File: config.mk
export PLATFORM = asap7
export DESIGN_NAME = hazard_scoreboard
export DESIGN_NICKNAME = d
export VERILOG_FILES = /design/src/rtl/hazard_scoreboard.sv
export SDC_FILE = /design/constraint.sdc
export NUM_CORES = 1
export LEC_CHECK = 0
export ABC_AREA = 1
export BUFFER_PORTS_ARGS = -buffer_cell BUFx2_ASAP7_75t_R
export CORE_MARGIN = 0.5
export CORE_UTILIZATION = 59
export CORNER = BC
export CTS_CLUSTER_DIAMETER = 30
export DETAILED_ROUTE_END_ITERATION = 7
export PLACE_DENSITY = 0.82
export SETUP_SLACK_MARGIN = 15.0
export SYNTH_ARGS = -nofsm -noshare
export SYNTH_HDL_FRONTEND = slang
export SYNTH_SLANG_ARGS = --single-unit
File: constraint.sdc
# times in ps, capacitances in fF
create_clock -name clk -period 360 [get_ports clk]
set_input_delay 18 -clock clk [delete_from_list [all_inputs] [get_ports clk]]
set_output_delay 18 -clock clk [all_outputs]
set_load 5 [all_outputs]
File: src/rtl/hazard_scoreboard.sv
// hazard_scoreboard: forwarding selects, load-use / long-op stalls, branch
// flush and a per-register busy scoreboard for multi-cycle FPU/crypto ops.
module hazard_scoreboard #(
  parameter int REG_AW = 3,
  parameter int LAT_W  = 4
) (
  input  logic                   clk,
  input  logic                   rst,
  input  logic [REG_AW-1:0]      Rs1D,
  input  logic [REG_AW-1:0]      Rs2D,
  input  logic [REG_AW-1:0]      RdD,
  input  logic [REG_AW-1:0]      Rs1E,
  input  logic [REG_AW-1:0]      Rs2E,
  input  logic [REG_AW-1:0]      RdE,
  input  logic                   ResultSrcE0,
  input  logic                   LongIssueE,
  input  logic [LAT_W-1:0]       LongLatE,
  input  logic                   LongDone,
  input  logic [REG_AW-1:0]      LongDoneRd,
  input  logic                   PCSrcE,
  input  logic                   RegwriteM,
  input  logic                   RegwriteW,
  input  logic [REG_AW-1:0]      RdM,
  input  logic [REG_AW-1:0]      RdW,
  output logic [1:0]             Forward_A_E,
  output logic [1:0]             Forward_B_E,
  output logic                   StallF,
  output logic                   StallD,
  output logic                   FlushD,
  output logic                   FlushE,
  output logic [2**REG_AW-1:0]   busy_vec
);

  localparam int NREG = 2**REG_AW;

  logic [NREG-1:0]  r_busy;
  logic [LAT_W-1:0] r_cnt [NREG];

  logic [LAT_W-1:0] w_lat_eff;
  logic [1:0]       w_fwd_a;
  logic [1:0]       w_fwd_b;
  logic             w_lw_stall;
  logic             w_issue_stall;
  logic             w_sb_stall;
  logic             w_stall;

  // M stage has the younger value, so it wins over W.
  function automatic logic [1:0] fwd_sel(input logic [REG_AW-1:0] src,
                                         input logic wr_m, input logic [REG_AW-1:0] rd_m,
                                         input logic wr_w, input logic [REG_AW-1:0] rd_w);
    if (wr_m && (rd_m != '0) && (rd_m == src))
      return 2'b10;
    else if (wr_w && (rd_w != '0) && (rd_w == src))
      return 2'b01;
    else
      return 2'b00;
  endfunction

  // A zero-latency request still needs one cycle of busy.
  assign w_lat_eff = (LongLatE == '0) ? LAT_W'(1) : LongLatE;

  // Hazard detection for the D-stage instruction.
  always_comb begin
    w_fwd_a       = fwd_sel(Rs1E, RegwriteM, RdM, RegwriteW, RdW);
    w_fwd_b       = fwd_sel(Rs2E, RegwriteM, RdM, RegwriteW, RdW);
    w_lw_stall    = ResultSrcE0 && (RdE != '0) && ((RdE == Rs1D) || (RdE == Rs2D));
    // Covers the issue cycle itself, before the busy bit is registered.
    w_issue_stall = LongIssueE && (RdE != '0) &&
                    ((RdE == Rs1D) || (RdE == Rs2D) || (RdE == RdD));
    w_sb_stall    = ((Rs1D != '0) && r_busy[Rs1D]) ||
                    ((Rs2D != '0) && r_busy[Rs2D]) ||
                    ((RdD  != '0) && r_busy[RdD]);
    w_stall       = w_lw_stall || w_issue_stall || w_sb_stall;
  end

  // All outputs are forced low while reset is held.
  assign Forward_A_E = rst ? 2'b00 : w_fwd_a;
  assign Forward_B_E = rst ? 2'b00 : w_fwd_b;
  assign StallF      = rst ? 1'b0  : w_stall;
  assign StallD      = rst ? 1'b0  : w_stall;
  assign FlushE      = rst ? 1'b0  : (w_stall || PCSrcE);
  assign FlushD      = rst ? 1'b0  : PCSrcE;
  assign busy_vec    = r_busy;

  // Per-register scoreboard: issue beats done, done beats expiry/countdown.
  always_ff @(posedge clk or posedge rst) begin
    if (rst) begin
      r_busy <= '0;
      for (int r = 0; r < NREG; r++)
        r_cnt[r] <= '0;
    end else begin
      for (int r = 1; r < NREG; r++) begin
        if (LongIssueE && !PCSrcE && (RdE == REG_AW'(r))) begin
          r_busy[r] <= 1'b1;
          r_cnt[r]  <= w_lat_eff;
        end else if (LongDone && (LongDoneRd == REG_AW'(r))) begin
          r_busy[r] <= 1'b0;
          r_cnt[r]  <= '0;
        end else if (r_busy[r] && (r_cnt[r] == LAT_W'(1))) begin
          r_busy[r] <= 1'b0;
          r_cnt[r]  <= '0;
        end else if (r_busy[r]) begin
          r_cnt[r]  <= r_cnt[r] - 1'b1;
        end
      end
    end
  end

endmodule

==> results of run 1 <==
## worst min path at each step
stage / endpoint / slack, ps / depth (start not counted)
detailed placement: r_cnt[10] / 47 / 2
finish: r_cnt[10] / 6 / 2
CTS: r_cnt[22] / 4 / 2
floorplan: busy_vec[1] / 42 / 2
global placement: r_cnt[10] / 47 / 2
global route: r_cnt[23] / 6 / 2
## cells in the final DEF (no fill, tap or decap), types with 9 or more instances in the layout
| cell | instances |
|---|---|
| AND2x4 | 14 |
| AND3x1 | 12 |
| AOI21x1 | 11 |
| AOI22x1 | 28 |
| BUFx2 | 59 |
| DFFASRHQNx1 | 35 |
| INVx1 | 54 |
| NAND2x1 | 37 |
| NOR2x1 | 36 |
| OAI21x1 | 31 |
| OR4x1 | 9 |
| TIEHIx1 | 35 |
| XNOR2x2 | 14 |
| XOR2x2 | 19 |
## power groups by stage
| stage | Sequential, W | Clock, W | Combinational [W] |
|---|---|---|---|
| after floorplan | 0.000281 | 0 | 0.000533 |
| after global placement | 0.000299 | 0 | 0.000563 |
| after detailed placement | 0.000300 | 0 | 0.000571 |
| after CTS | 0.000296 | 0.0000684 | 0.000573 |
| after global routing | 0.000302 | 0.0000730 | 0.000600 |
| final | 0.000297 | 0.0000684 | 0.000574 |
## cell families (layout without fill, tap and decap cells)
logic type	after synthesis	count (layout)
simple gates	127	127
compound gates	96	96
buf+inv	76	119
flops	35	35
xor+xnor	33	33
other cells	2	36
## metal layers
| metal | vias up | share of wire | track usage |
|---|---|---|---|
| M1 | 1337 | - | - |
| M2 | 1917 | 0.36 | 0.279 |
| M3 | 211 | 0.51 | 0.240 |
| M4 | 28 | 0.11 | 0.0239 |
| M5 | 0 | 0.020 | 0.0244 |
| M6 | 0 | 0 | 0 |
| M7 | - | 0 | 0 |
## flip-flops by register name, summed over array words and instances (netlist names)
signal and flops:
r_cnt 28, busy_vec 7
## stage by stage
step	std cells	setup WS (ps)	hold slack, ps	utilization
2_1_floorplan	403	145	41.5	-
3_3_place_gp	506	173	46.7	0.673
3_5_place_dp	506	172	46.6	0.673
4_1_cts	512	128	4.05	0.678
5_1_grt	512	118	5.62	0.678
6_report	512	128	5.92	0.678
## worst max-delay path, stage by stage (launching register included)
cell and delay [ps]:
DFFASRHQNx1 67, NAND2x1 22, AOI21x1 11, NAND2x1 10, NAND2x1 8, NAND3x1 14
OAI21x1 11, INVx1 12, BUFx2 21
## cell type report
class,instances,area share
tap,66,0.0358
inverter,59,0.0493
sequential,35,0.246
tie,36,0.0293
multi-input combinational,256,0.558
clock buffer,6,0.00813
timing repair buffer,54,0.0734
==> key figures, run 1 <==
Global routing
  • Global-route wire length before repair: 1.50 mm
  • GRT Residual Overflow: 0
  • Vias in the first global route: 3252
  • Largest net degree at the start of global routing: 26
  • GRT Util Overall: 0.117

Routing
  • Via density: 6.82
  • M2 Routed Length: 323 microns
  • Detailed-route wire length: about 890 microns
  • DR WL M3: 450 microns
  • DR vias: 3493
  • Wire per inst: ~1.7 microns
  • Remaining routing DRC violations: 0
  • DRT Pass-1 Iters: 3
  • Antenna-violating nets left: 0
  • M4 wire length: 95 microns
  • DR iter-0 viols: 44

Power and ir drop
  • Sw power: 0.000418 W
  • Pwr Density: approximately 17000 mW/mm^2
  • Combinational share of power: 0.611
  • Pleak: 29.4 nW
  • IR drop worst, VDD: 0.00421 V
  • Clock power share: 0.073
  • Power, Total: 0.000939 W
  • Power share of the sequential group: 0.316
  • P_int: 0.000521 W
  • Switching share of total power: 0.445

Synth
  • Main combinational cell family by area after synthesis: simple AND/OR/NAND/NOR gates
  • Most instantiated library cell after synthesis: INVx1
  • Seq/Total Area, Yosys: 0.280
  • Gate Count Post-Synth: approximately 370
  • Area contributors post-synth: DFFASRHQNx1 (28%), AOI22x1 (8.6%), OAI21x1 (7.6%)
  • Mapped Area: 47.4 sq um
  • Syn avg cell area: ~0.13 sq um
  • Synth Register Bits: 35
  • Post-synthesis compound-gate area fraction: 0.252
  • Ys flop type: DFFASRHQNx1
  • Synthesis warning total: 1
  • Post-synth top area share: 0.280
  • Simple-gate portion of the synthesized area: 0.269
  • Commonest cells in the netlist: INVx1 (54), NAND2x1 (37), NOR2x1 (36), DFFASRHQNx1 (35), OAI21x1 (31)
  • Fraction of registers with async set/reset: 1.00
  • Yosys top cell by area: DFFASRHQNx1
  • Synth cell types: 32
  • XOR/XNOR share of the synthesized area: 0.112
  • Post-synthesis adder-cell area fraction: 0

Floorplanning
  • Row cnt: 33
  • Initial cell density of the core: 0.597
  • Core Footprint: 79.4 sq um
  • Die height: about 10 microns
  • Die Area: 99.3 sq um
  • Die W: 9.97 microns
  • I/O Pins: 55

Timing
  • Max Clk Rate: 4320 MHz
  • Final Hold Fails: 0
  • Max Slew Vio Count: 0
  • Setup TNS: 0 ps
  • Final Critical Period: 232 ps
  • RSZ-0062 raised after global routing: no
  • Final period utilization: 0.643
  • Final setup violating endpoints: 0
  • Clock skew: around 2.7 ps
  • Pin slew with the least headroom to its limit: 93.5 ps
  • Worst slew margin: 0.708

Setup path
  • Worst Setup Path Type: flip-flop to output pin
  • R2R Setup Slk: 205 ps
  • CP Capture Point: StallF
  • CP arrival: 214 ps
  • CP Launch Point: busy_vec[1]
  • Critical Path Start Type: flip-flop
  • CP Max Fanout: 8
  • Crit end category: output pin
  • Path depth of the worst reg2reg path: 5
  • WP data required: 342 ps
  • FF-to-FF Start: r_cnt[24]
  • Reg2reg end: r_cnt[27]

Clock tree
  • Skew-Pair Late Insertion Delay: 37 ps
  • Hold_buf cts: 0
  • CTS clk-pin slew, worst paths: around 22 ps
  • PostCTS Resize Cnt: 0
  • Clk buf depth: 2
  • Root Buffer: BUFx2
  • Num CTS Buffers: 5
  • CTS tree: built
  • CTS sink cnt: 35
  • H-tree depth: 2
  • Post-CTS setup buffer count: 0

Job
  • Max_cap viols: 0

Layout
  • N_diodes: 0
  • Area Overhead vs Synth: 13.5%
  • Number of nets in the layout: 486
  • Final instance area: between 50 and 60 sq um
  • Share of cells above drive strength 1: 0.298
  • FF/Latch Area: 13.3 sq um
  • Filler cells: about 460
  • Multi-input gate area in the final layout: 30.0 sq um

Placement
  • HPWL Detailed: between 700 and 800 microns
  • Port-buffer cells: 53
  • Dpl cell area: 53.4 sq um
  • Final RePlAce weighted congestion: around 0.55

Min path
  • Worst Hold Class: primary input to async pin

Run status
  • Status: completed
No activity file was read; power rests on OpenSTA's default activity.
==> inputs of run 2 (changes only) <==
Settings changed: CORE_UTILIZATION 59 to 53, PLACE_DENSITY 0.82 to 0.78.
Clock period 360 ps to 210 ps, I/O delays scaled along.
==> run 2 against run 1 <==
The flow now finishes with violations (negative setup slack). Final area up 3.4%. Clock skew up 1.9 ps. Worst setup slack worse by 130 ps. Cell count up 3.5%. Largest cell class unchanged. Clock power rose to 2.6 times the previous value. Clock-buffer cell count up 1. Die area up 10%. Flip-flop and latch count unchanged. Sequential power up 68%. Largest power group unchanged. Worst hold slack worse by 5.7 ps.
==> key figures, run 2 (synthesis results as in run 1) <==
Run status
  • Status: finished with violations (was completed)
  • Failing checks: negative setup slack

Routing
  • M4 wire length: 94 microns (was 95 microns)
  • Wire per inst: 1.71 microns (was 1.73 microns)
  • DR vias: 3426 (was 3493)
  • DR WL M3: 461 microns (was 450 microns)
  • Remaining routing DRC violations: 0 (unchanged)
  • Detailed-route wire length: 906 microns (was 888 microns)
  • DRT Pass-1 Iters: 4 (was 3)
  • DR iter-0 viols: 63 (was 44)
  • M2 Routed Length: 334 microns (was 323 microns)
  • Via density: 6.46 (was 6.82)
  • Antenna-violating nets left: 0 (unchanged)

Global routing
  • Largest net degree at the start of global routing: 36 (was 26)
  • Global-route wire length before repair: 1.50 mm (about the same)
  • GRT Residual Overflow: 0 (unchanged)
  • Vias in the first global route: 3233 (was 3252)
  • GRT Util Overall: 0.105 (was 0.117)

Timing
  • Max Slew Vio Count: 0 (unchanged)
  • Worst slew margin: 0.697 (was 0.708)
  • Final Critical Period: 211 ps
  • RSZ-0062 raised after global routing: yes (was no)
  • Final setup violating endpoints: 3 (was 0)
  • Pin slew with the least headroom to its limit: 96.8 ps (was 93.5 ps)
  • Final Hold Fails: 0 (unchanged)
  • Final setup margin: -0.599 ps (was 128 ps)
  • Clock skew: 4.60 ps (was 2.71 ps)
  • Final period utilization: 1.00
  • Max Clk Rate: 4750 MHz

Clock tree
  • Num CTS Buffers: 5 (unchanged)
  • Clk buf depth: 2 (unchanged)
  • CTS sink cnt: 35 (unchanged)
  • CTS tree: built (unchanged)
  • Skew-Pair Late Insertion Delay: 40 ps (was 37 ps)
  • H-tree depth: 2 (unchanged)
  • Root Buffer: BUFx2 (unchanged)
  • CTS clk-pin slew, worst paths: 28 ps (was 22 ps)

Power and ir drop
  • IR drop worst, VDD: 0.00724 V (was 0.00421 V)
  • Power, Total: 0.00171 W (was 0.000939 W)
  • Pwr Density: 30700 mW/mm^2 (was 17400 mW/mm^2)
  • Pleak: 31.4 nW (was 29.4 nW)

Setup path
  • Crit end category: output pin (unchanged)
  • CP arrival: 200 ps (was 214 ps)
  • CP Max Fanout: 4 (was 8)
  • Worst Setup Path Type: flip-flop to output pin (unchanged)
  • Critical Path Start Type: flip-flop (unchanged)
  • WP data required: 200 ps (was 342 ps)

Layout
  • Filler cells: 469 (was 457)
  • Commonest non-fill, non-tap cell in the layout: BUFx2 (unchanged)
  • FF/Latch Area: 13.3 sq um (unchanged)
  • Commonest non-fill, non-tap cells in the layout: BUFx2 (56), INVx1 (50), NAND2x1 (37) (was BUFx2 (59), INVx1 (54), NAND2x1 (37))
  • Final instance area: 55.7 sq um (was 53.8 sq um)
  • N_diodes: 0 (unchanged)
  • Largest register FFs: 28 (unchanged)
  • Share of cells above drive strength 1: 0.331 (was 0.298)
  • Final Util: 0.645 (was 0.678)
  • Area Overhead vs Synth: 17.4% (was 13.5%)
  • Largest Register: r_cnt (unchanged)
  • Number of nets in the layout: 500 (was 486)
  • Multi-input gate area in the final layout: 30.0 sq um (unchanged)

Min path
  • Worst Hold Class: primary input to flip-flop (was primary input to async pin)

Placement
  • HPWL Detailed: 720 microns (was 723 microns)
  • Dpl cell area: 53.6 sq um (was 53.4 sq um)
  • Final RePlAce weighted congestion: 0.566 (was 0.548)
  • Port-buffer cells: 53 (unchanged)

Floorplanning
  • Initial cell density of the core: 0.550 (was 0.597)
  • Die W: 10.5 microns (was 9.97 microns)
  • Row cnt: 34 (was 33)
  • Core Footprint: 86.3 sq um (was 79.4 sq um)
  • Die Area: 109 sq um (was 99.3 sq um)
  • Die height: 10.5 microns (was 9.97 microns)
  • I/O Pins: 55 (unchanged)

Job
  • Max_cap viols: 0 (unchanged)
## run 2: cell count changes in the layout (fill, tap and decap cells not counted)
| cell | change |
|---|---|
| BUFx8 | +1 |
| BUFx4f | +2 |
| INVx2 | +4 |
| BUFx12 | +1 |
| BUFx3 | +14 |
| INVx3 | +1 |
| INVx1 | -4 |
| BUFx2 | -3 |
## run 2: layer usage
metal	global-route usage	up-vias	share of wire
M5	0.0210	0	0.017
M1	-	1367	-
M6	0	0	0
M7	0	-	0
M2	0.244	1835	0.37
M3	0.219	197	0.51
M4	0.0272	27	0.10
## run 2: path summary, 6_finish.rpt
kind	cells after the start	startpoint	end	slack, ps
setup / recovery	8	busy_vec[3]	StallD	-0.6
min in group asynchronous	3	rst	busy_vec[7]	4
max in group asynchronous	3	rst	r_cnt[21]	170
setup reg to reg	5	r_cnt[4]	r_cnt[7]	50
hold reg to reg	3	r_cnt[22]	r_cnt[22]	51
hold / removal	3	LongLatE[1]	r_cnt[1]	0.3
## run 2: area by class of cell
type                       instances  share of cell area
inverter                          59              0.0487
tie                               36              0.0283
sequential                        35               0.238
clock inverter                     1             0.00131
multi-input combinational        256               0.539
tap                               68              0.0356
timing repair buffer              68              0.0946
clock buffer                       7              0.0139
## run 2: report_power, final
group / switching, W / leakage [nW] / internal, W
Clock: 0.0000912 / 0.647 / 0.0000882
Sequential: 0.000118 / 3.92 / 0.000383
Combinational: 0.000529 / 26.8 / 0.000500
## run 2: stage by stage
stage | hold slack [ps] | std cells | TNS (ps) | setup WS [ps]
floorplan | 34.0 | 403 | 0 | 20.9
global placement | 43.7 | 509 | 0 | 35.6
detailed placement | 44.6 | 509 | 0 | 32.2
CTS | 0.485 | 527 | 0 | 0.164
global route | 0.143 | 530 | -22.0 | -7.62
finish | 0.263 | 530 | -1.62 | -0.599
## run 2: timing repair
item | 4_1_cts | 5_1_grt
pin swaps | 5 | 0
resized for setup | 5 | 0
setup buffers | 9 | 3
hold buffers | 1 | 0
endpoints found under the hold margin | 1 | 0
setup endpoints to repair | 3 | 3
## run 2: critical path, stage by stage (launching register included)
cell and delay (ps):
DFFASRHQNx1 59, INVx2 12, AOI211x1 15, NOR2x1 12, NOR2x1 12, NAND3x1 11, OAI21x1 12, INVx2 10
BUFx4f 16
==> inputs of run 3 (changes only) <==
Settings changed: CAP_MARGIN set to 20, CORE_UTILIZATION 53 to 46, PLACE_DENSITY 0.78 to 0.67.
Clock period 210 ps to 250 ps, I/O delays scaled along.
==> run 3 against run 2 <==
Clock-buffer cell count grew 1. Total power shrank 18%. Die area grew 14%. Critical path depth is the same. Register-to-register slack gained 42 ps. Utilization shrank 10 points. Clock power shrank 23%. Flip-flop and latch count is the same. The run now ends clean. Critical endpoint unchanged.
==> key figures, run 3 (synthesis results as in run 1) <==
Global routing
  • Grt M3 use: 0.189 (was 0.219)
  • Global route hottest layer: M2 (unchanged)
  • GRT Residual Overflow: 0 (unchanged)
  • Global-route wire length before repair: 1.50 mm (about the same)
  • GRT Util Overall: 0.0947 (was 0.105)
  • Vias in the first global route: 3209 (was 3233)
  • Largest net degree at the start of global routing: 36 (unchanged)
  • M2 Use GR: 0.228 (was 0.244)
  • M4 GRT Util: 0.0252 (was 0.0272)

Clock tree
  • Root Buffer: BUFx2 (unchanged)
  • Skew-Pair Late Insertion Delay: 39 ps (was 40 ps)
  • CTS sink cnt: 35 (unchanged)
  • Num CTS Buffers: 5 (unchanged)
  • H-tree depth: 2 (unchanged)
  • CTS clk-pin slew, worst paths: 26 ps (was 28 ps)
  • CTS tree: built (unchanged)
  • Clk buf depth: 2 (unchanged)

Routing
  • Wire per inst: 1.74 microns (was 1.71 microns)
  • DR WL M3: 456 microns (was 461 microns)
  • Remaining routing DRC violations: 0 (unchanged)
  • Antenna-violating nets left: 0 (unchanged)
  • Via density: 6.57 (was 6.46)
  • DR vias: 3467 (was 3426)
  • M4 wire length: 80 microns (was 94 microns)
  • Detailed-route wire length: 918 microns (was 906 microns)
  • DRT Pass-1 Iters: 3 (was 4)
  • DR iter-0 viols: 50 (was 63)
  • M2 Routed Length: 361 microns (was 334 microns)

Timing
  • Max Clk Rate: 4500 MHz
  • Setup TNS: 0 ps (was -1.62 ps)
  • Final hold slack: 0.958 ps (was 0.263 ps)
  • Pin slew with the least headroom to its limit: 97.2 ps (was 96.8 ps)
  • Final setup violating endpoints: 0 (was 3)
  • Final Critical Period: 222 ps
  • RSZ-0062 raised after global routing: no (was yes)
  • Final Hold Fails: 0 (unchanged)
  • Worst slew margin: 0.696 (was 0.697)
  • Final period utilization: 0.889
  • Max Slew Vio Count: 0 (unchanged)
  • Clock skew: 4.03 ps (was 4.60 ps)

Setup path
  • Critical Path Start Type: flip-flop (unchanged)
  • CP Max Fanout: 5 (was 4)
  • Reg2reg end: r_cnt[27] (was r_cnt[7])
  • Crit end category: output pin (unchanged)
  • R2R Setup Slk: 92 ps (was 50 ps)
  • CP arrival: 210 ps (was 200 ps)
  • WP data required: 238 ps (was 200 ps)
  • Path depth of the worst reg2reg path: 5 (unchanged)
  • Worst Setup Path Type: flip-flop to output pin (unchanged)
  • FF-to-FF Start: r_cnt[24] (was r_cnt[4])

Min path
  • WHS Endpoint: r_cnt[18] (was r_cnt[1])
  • Hold wc startpoint: LongLatE[2] (was LongLatE[1])
  • Min-Delay Path Depth: 3 (unchanged)
  • Worst Hold Class: primary input to flip-flop (unchanged)

Power and ir drop
  • IR drop worst, VDD: 0.00742 V (was 0.00724 V)
  • Power, Total: 0.00140 W (was 0.00171 W)
  • Pleak: 30.3 nW (was 31.4 nW)
  • Pwr Density: 25500 mW/mm^2 (was 30700 mW/mm^2)

Layout
  • Largest Register: r_cnt (unchanged)
  • Largest register FFs: 28 (unchanged)
  • Commonest non-fill, non-tap cell in the layout: BUFx2 (unchanged)
  • Area Overhead vs Synth: 15.7% (was 17.4%)
  • Final Util: 0.544 (was 0.645)
  • Commonest non-fill, non-tap cells in the layout: BUFx2 (60), INVx1 (54), NAND2x1 (37) (was BUFx2 (56), INVx1 (50), NAND2x1 (37))
  • Number of nets in the layout: 492 (was 500)
  • N_diodes: 0 (unchanged)
  • Share of cells above drive strength 1: 0.311 (was 0.331)

Placement
  • HPWL Detailed: 726 microns (was 720 microns)
  • Port-buffer cells: 53 (unchanged)
  • Final RePlAce weighted congestion: 0.527 (was 0.566)

Floorplanning
  • I/O Pins: 55 (unchanged)
  • Core Footprint: 101 sq um (was 86.3 sq um)
  • Initial cell density of the core: 0.470 (was 0.550)
  • Die W: 11.2 microns (was 10.5 microns)
  • Die height: 11.2 microns (was 10.5 microns)
  • Die Area: 124 sq um (was 109 sq um)
  • Row cnt: 37 (was 34)

Run status
  • Status: completed (was finished with violations)

Job
  • Max_cap viols: 0 (unchanged)
## run 3: per-stage QoR
stage / setup WS, ps / area (sq um) / std cells
floorplan: 40.1 / 48.9 / 403
global placement: 71.7 / 53.7 / 515
detailed placement: 68.3 / 53.7 / 515
CTS: 22.7 / 54.5 / 523
global route: 17.6 / 54.9 / 528
finish: 27.7 / 54.9 / 528
## run 3: repair_timing
| action | 4_1_cts | 5_1_grt |
|---|---|---|
| setup buffers | 0 | 5 |
| setup endpoints to repair | 0 | 3 |
| gates resized for setup | 0 | 0 |
| hold buffers | 0 | 0 |
## run 3: worst max path at each step
stage / from / end / depth (start not counted)
5_1_grt: busy_vec[3] / StallD / 8
6_report: busy_vec[3] / StallD / 8
3_5_place_dp: busy_vec[5] / StallD / 8
3_3_place_gp: busy_vec[5] / StallF / 8
4_1_cts: busy_vec[5] / StallD / 8
2_1_floorplan: busy_vec[3] / StallF / 8
## run 3: critical path: stages, from the launching register on
cell and delay, ps:
DFFASRHQNx1 61, INVx1 19, AOI211x1 16, NOR2x1 12
NOR2x1 10, NAND3x1 11, OAI21x1 11, INVx1 10
BUFx2 20
## run 3: per-layer routing
| layer | share of wire | up-vias |
|---|---|---|
| M1 | - | 1351 |
| M2 | 0.39 | 1911 |
| M3 | 0.50 | 173 |
| M4 | 0.087 | 32 |
| M5 | 0.022 | 0 |
| M6 | 0 | 0 |
| M7 | 0 | - |
## run 3: layout make-up
type | instances | area, sq um
clock buffers | 8 | 0.744
fillers | 553 | 46.0
inverters | 59 | 2.65
multi-input cells | 256 | 30.0
flip-flops and latches | 35 | 13.3
well taps | 74 | 2.16
tie cells | 36 | 1.57
repair buffers | 60 | 4.48
## run 3: power breakdown
part | leakage, nW | switching, W | internal (W)
combinational | 25.9 | 0.000434 | 0.000406
sequential | 3.92 | 0.0000997 | 0.000321
clock | 0.533 | 0.0000736 | 0.0000640
total | 30.3 | 0.000608 | 0.000791
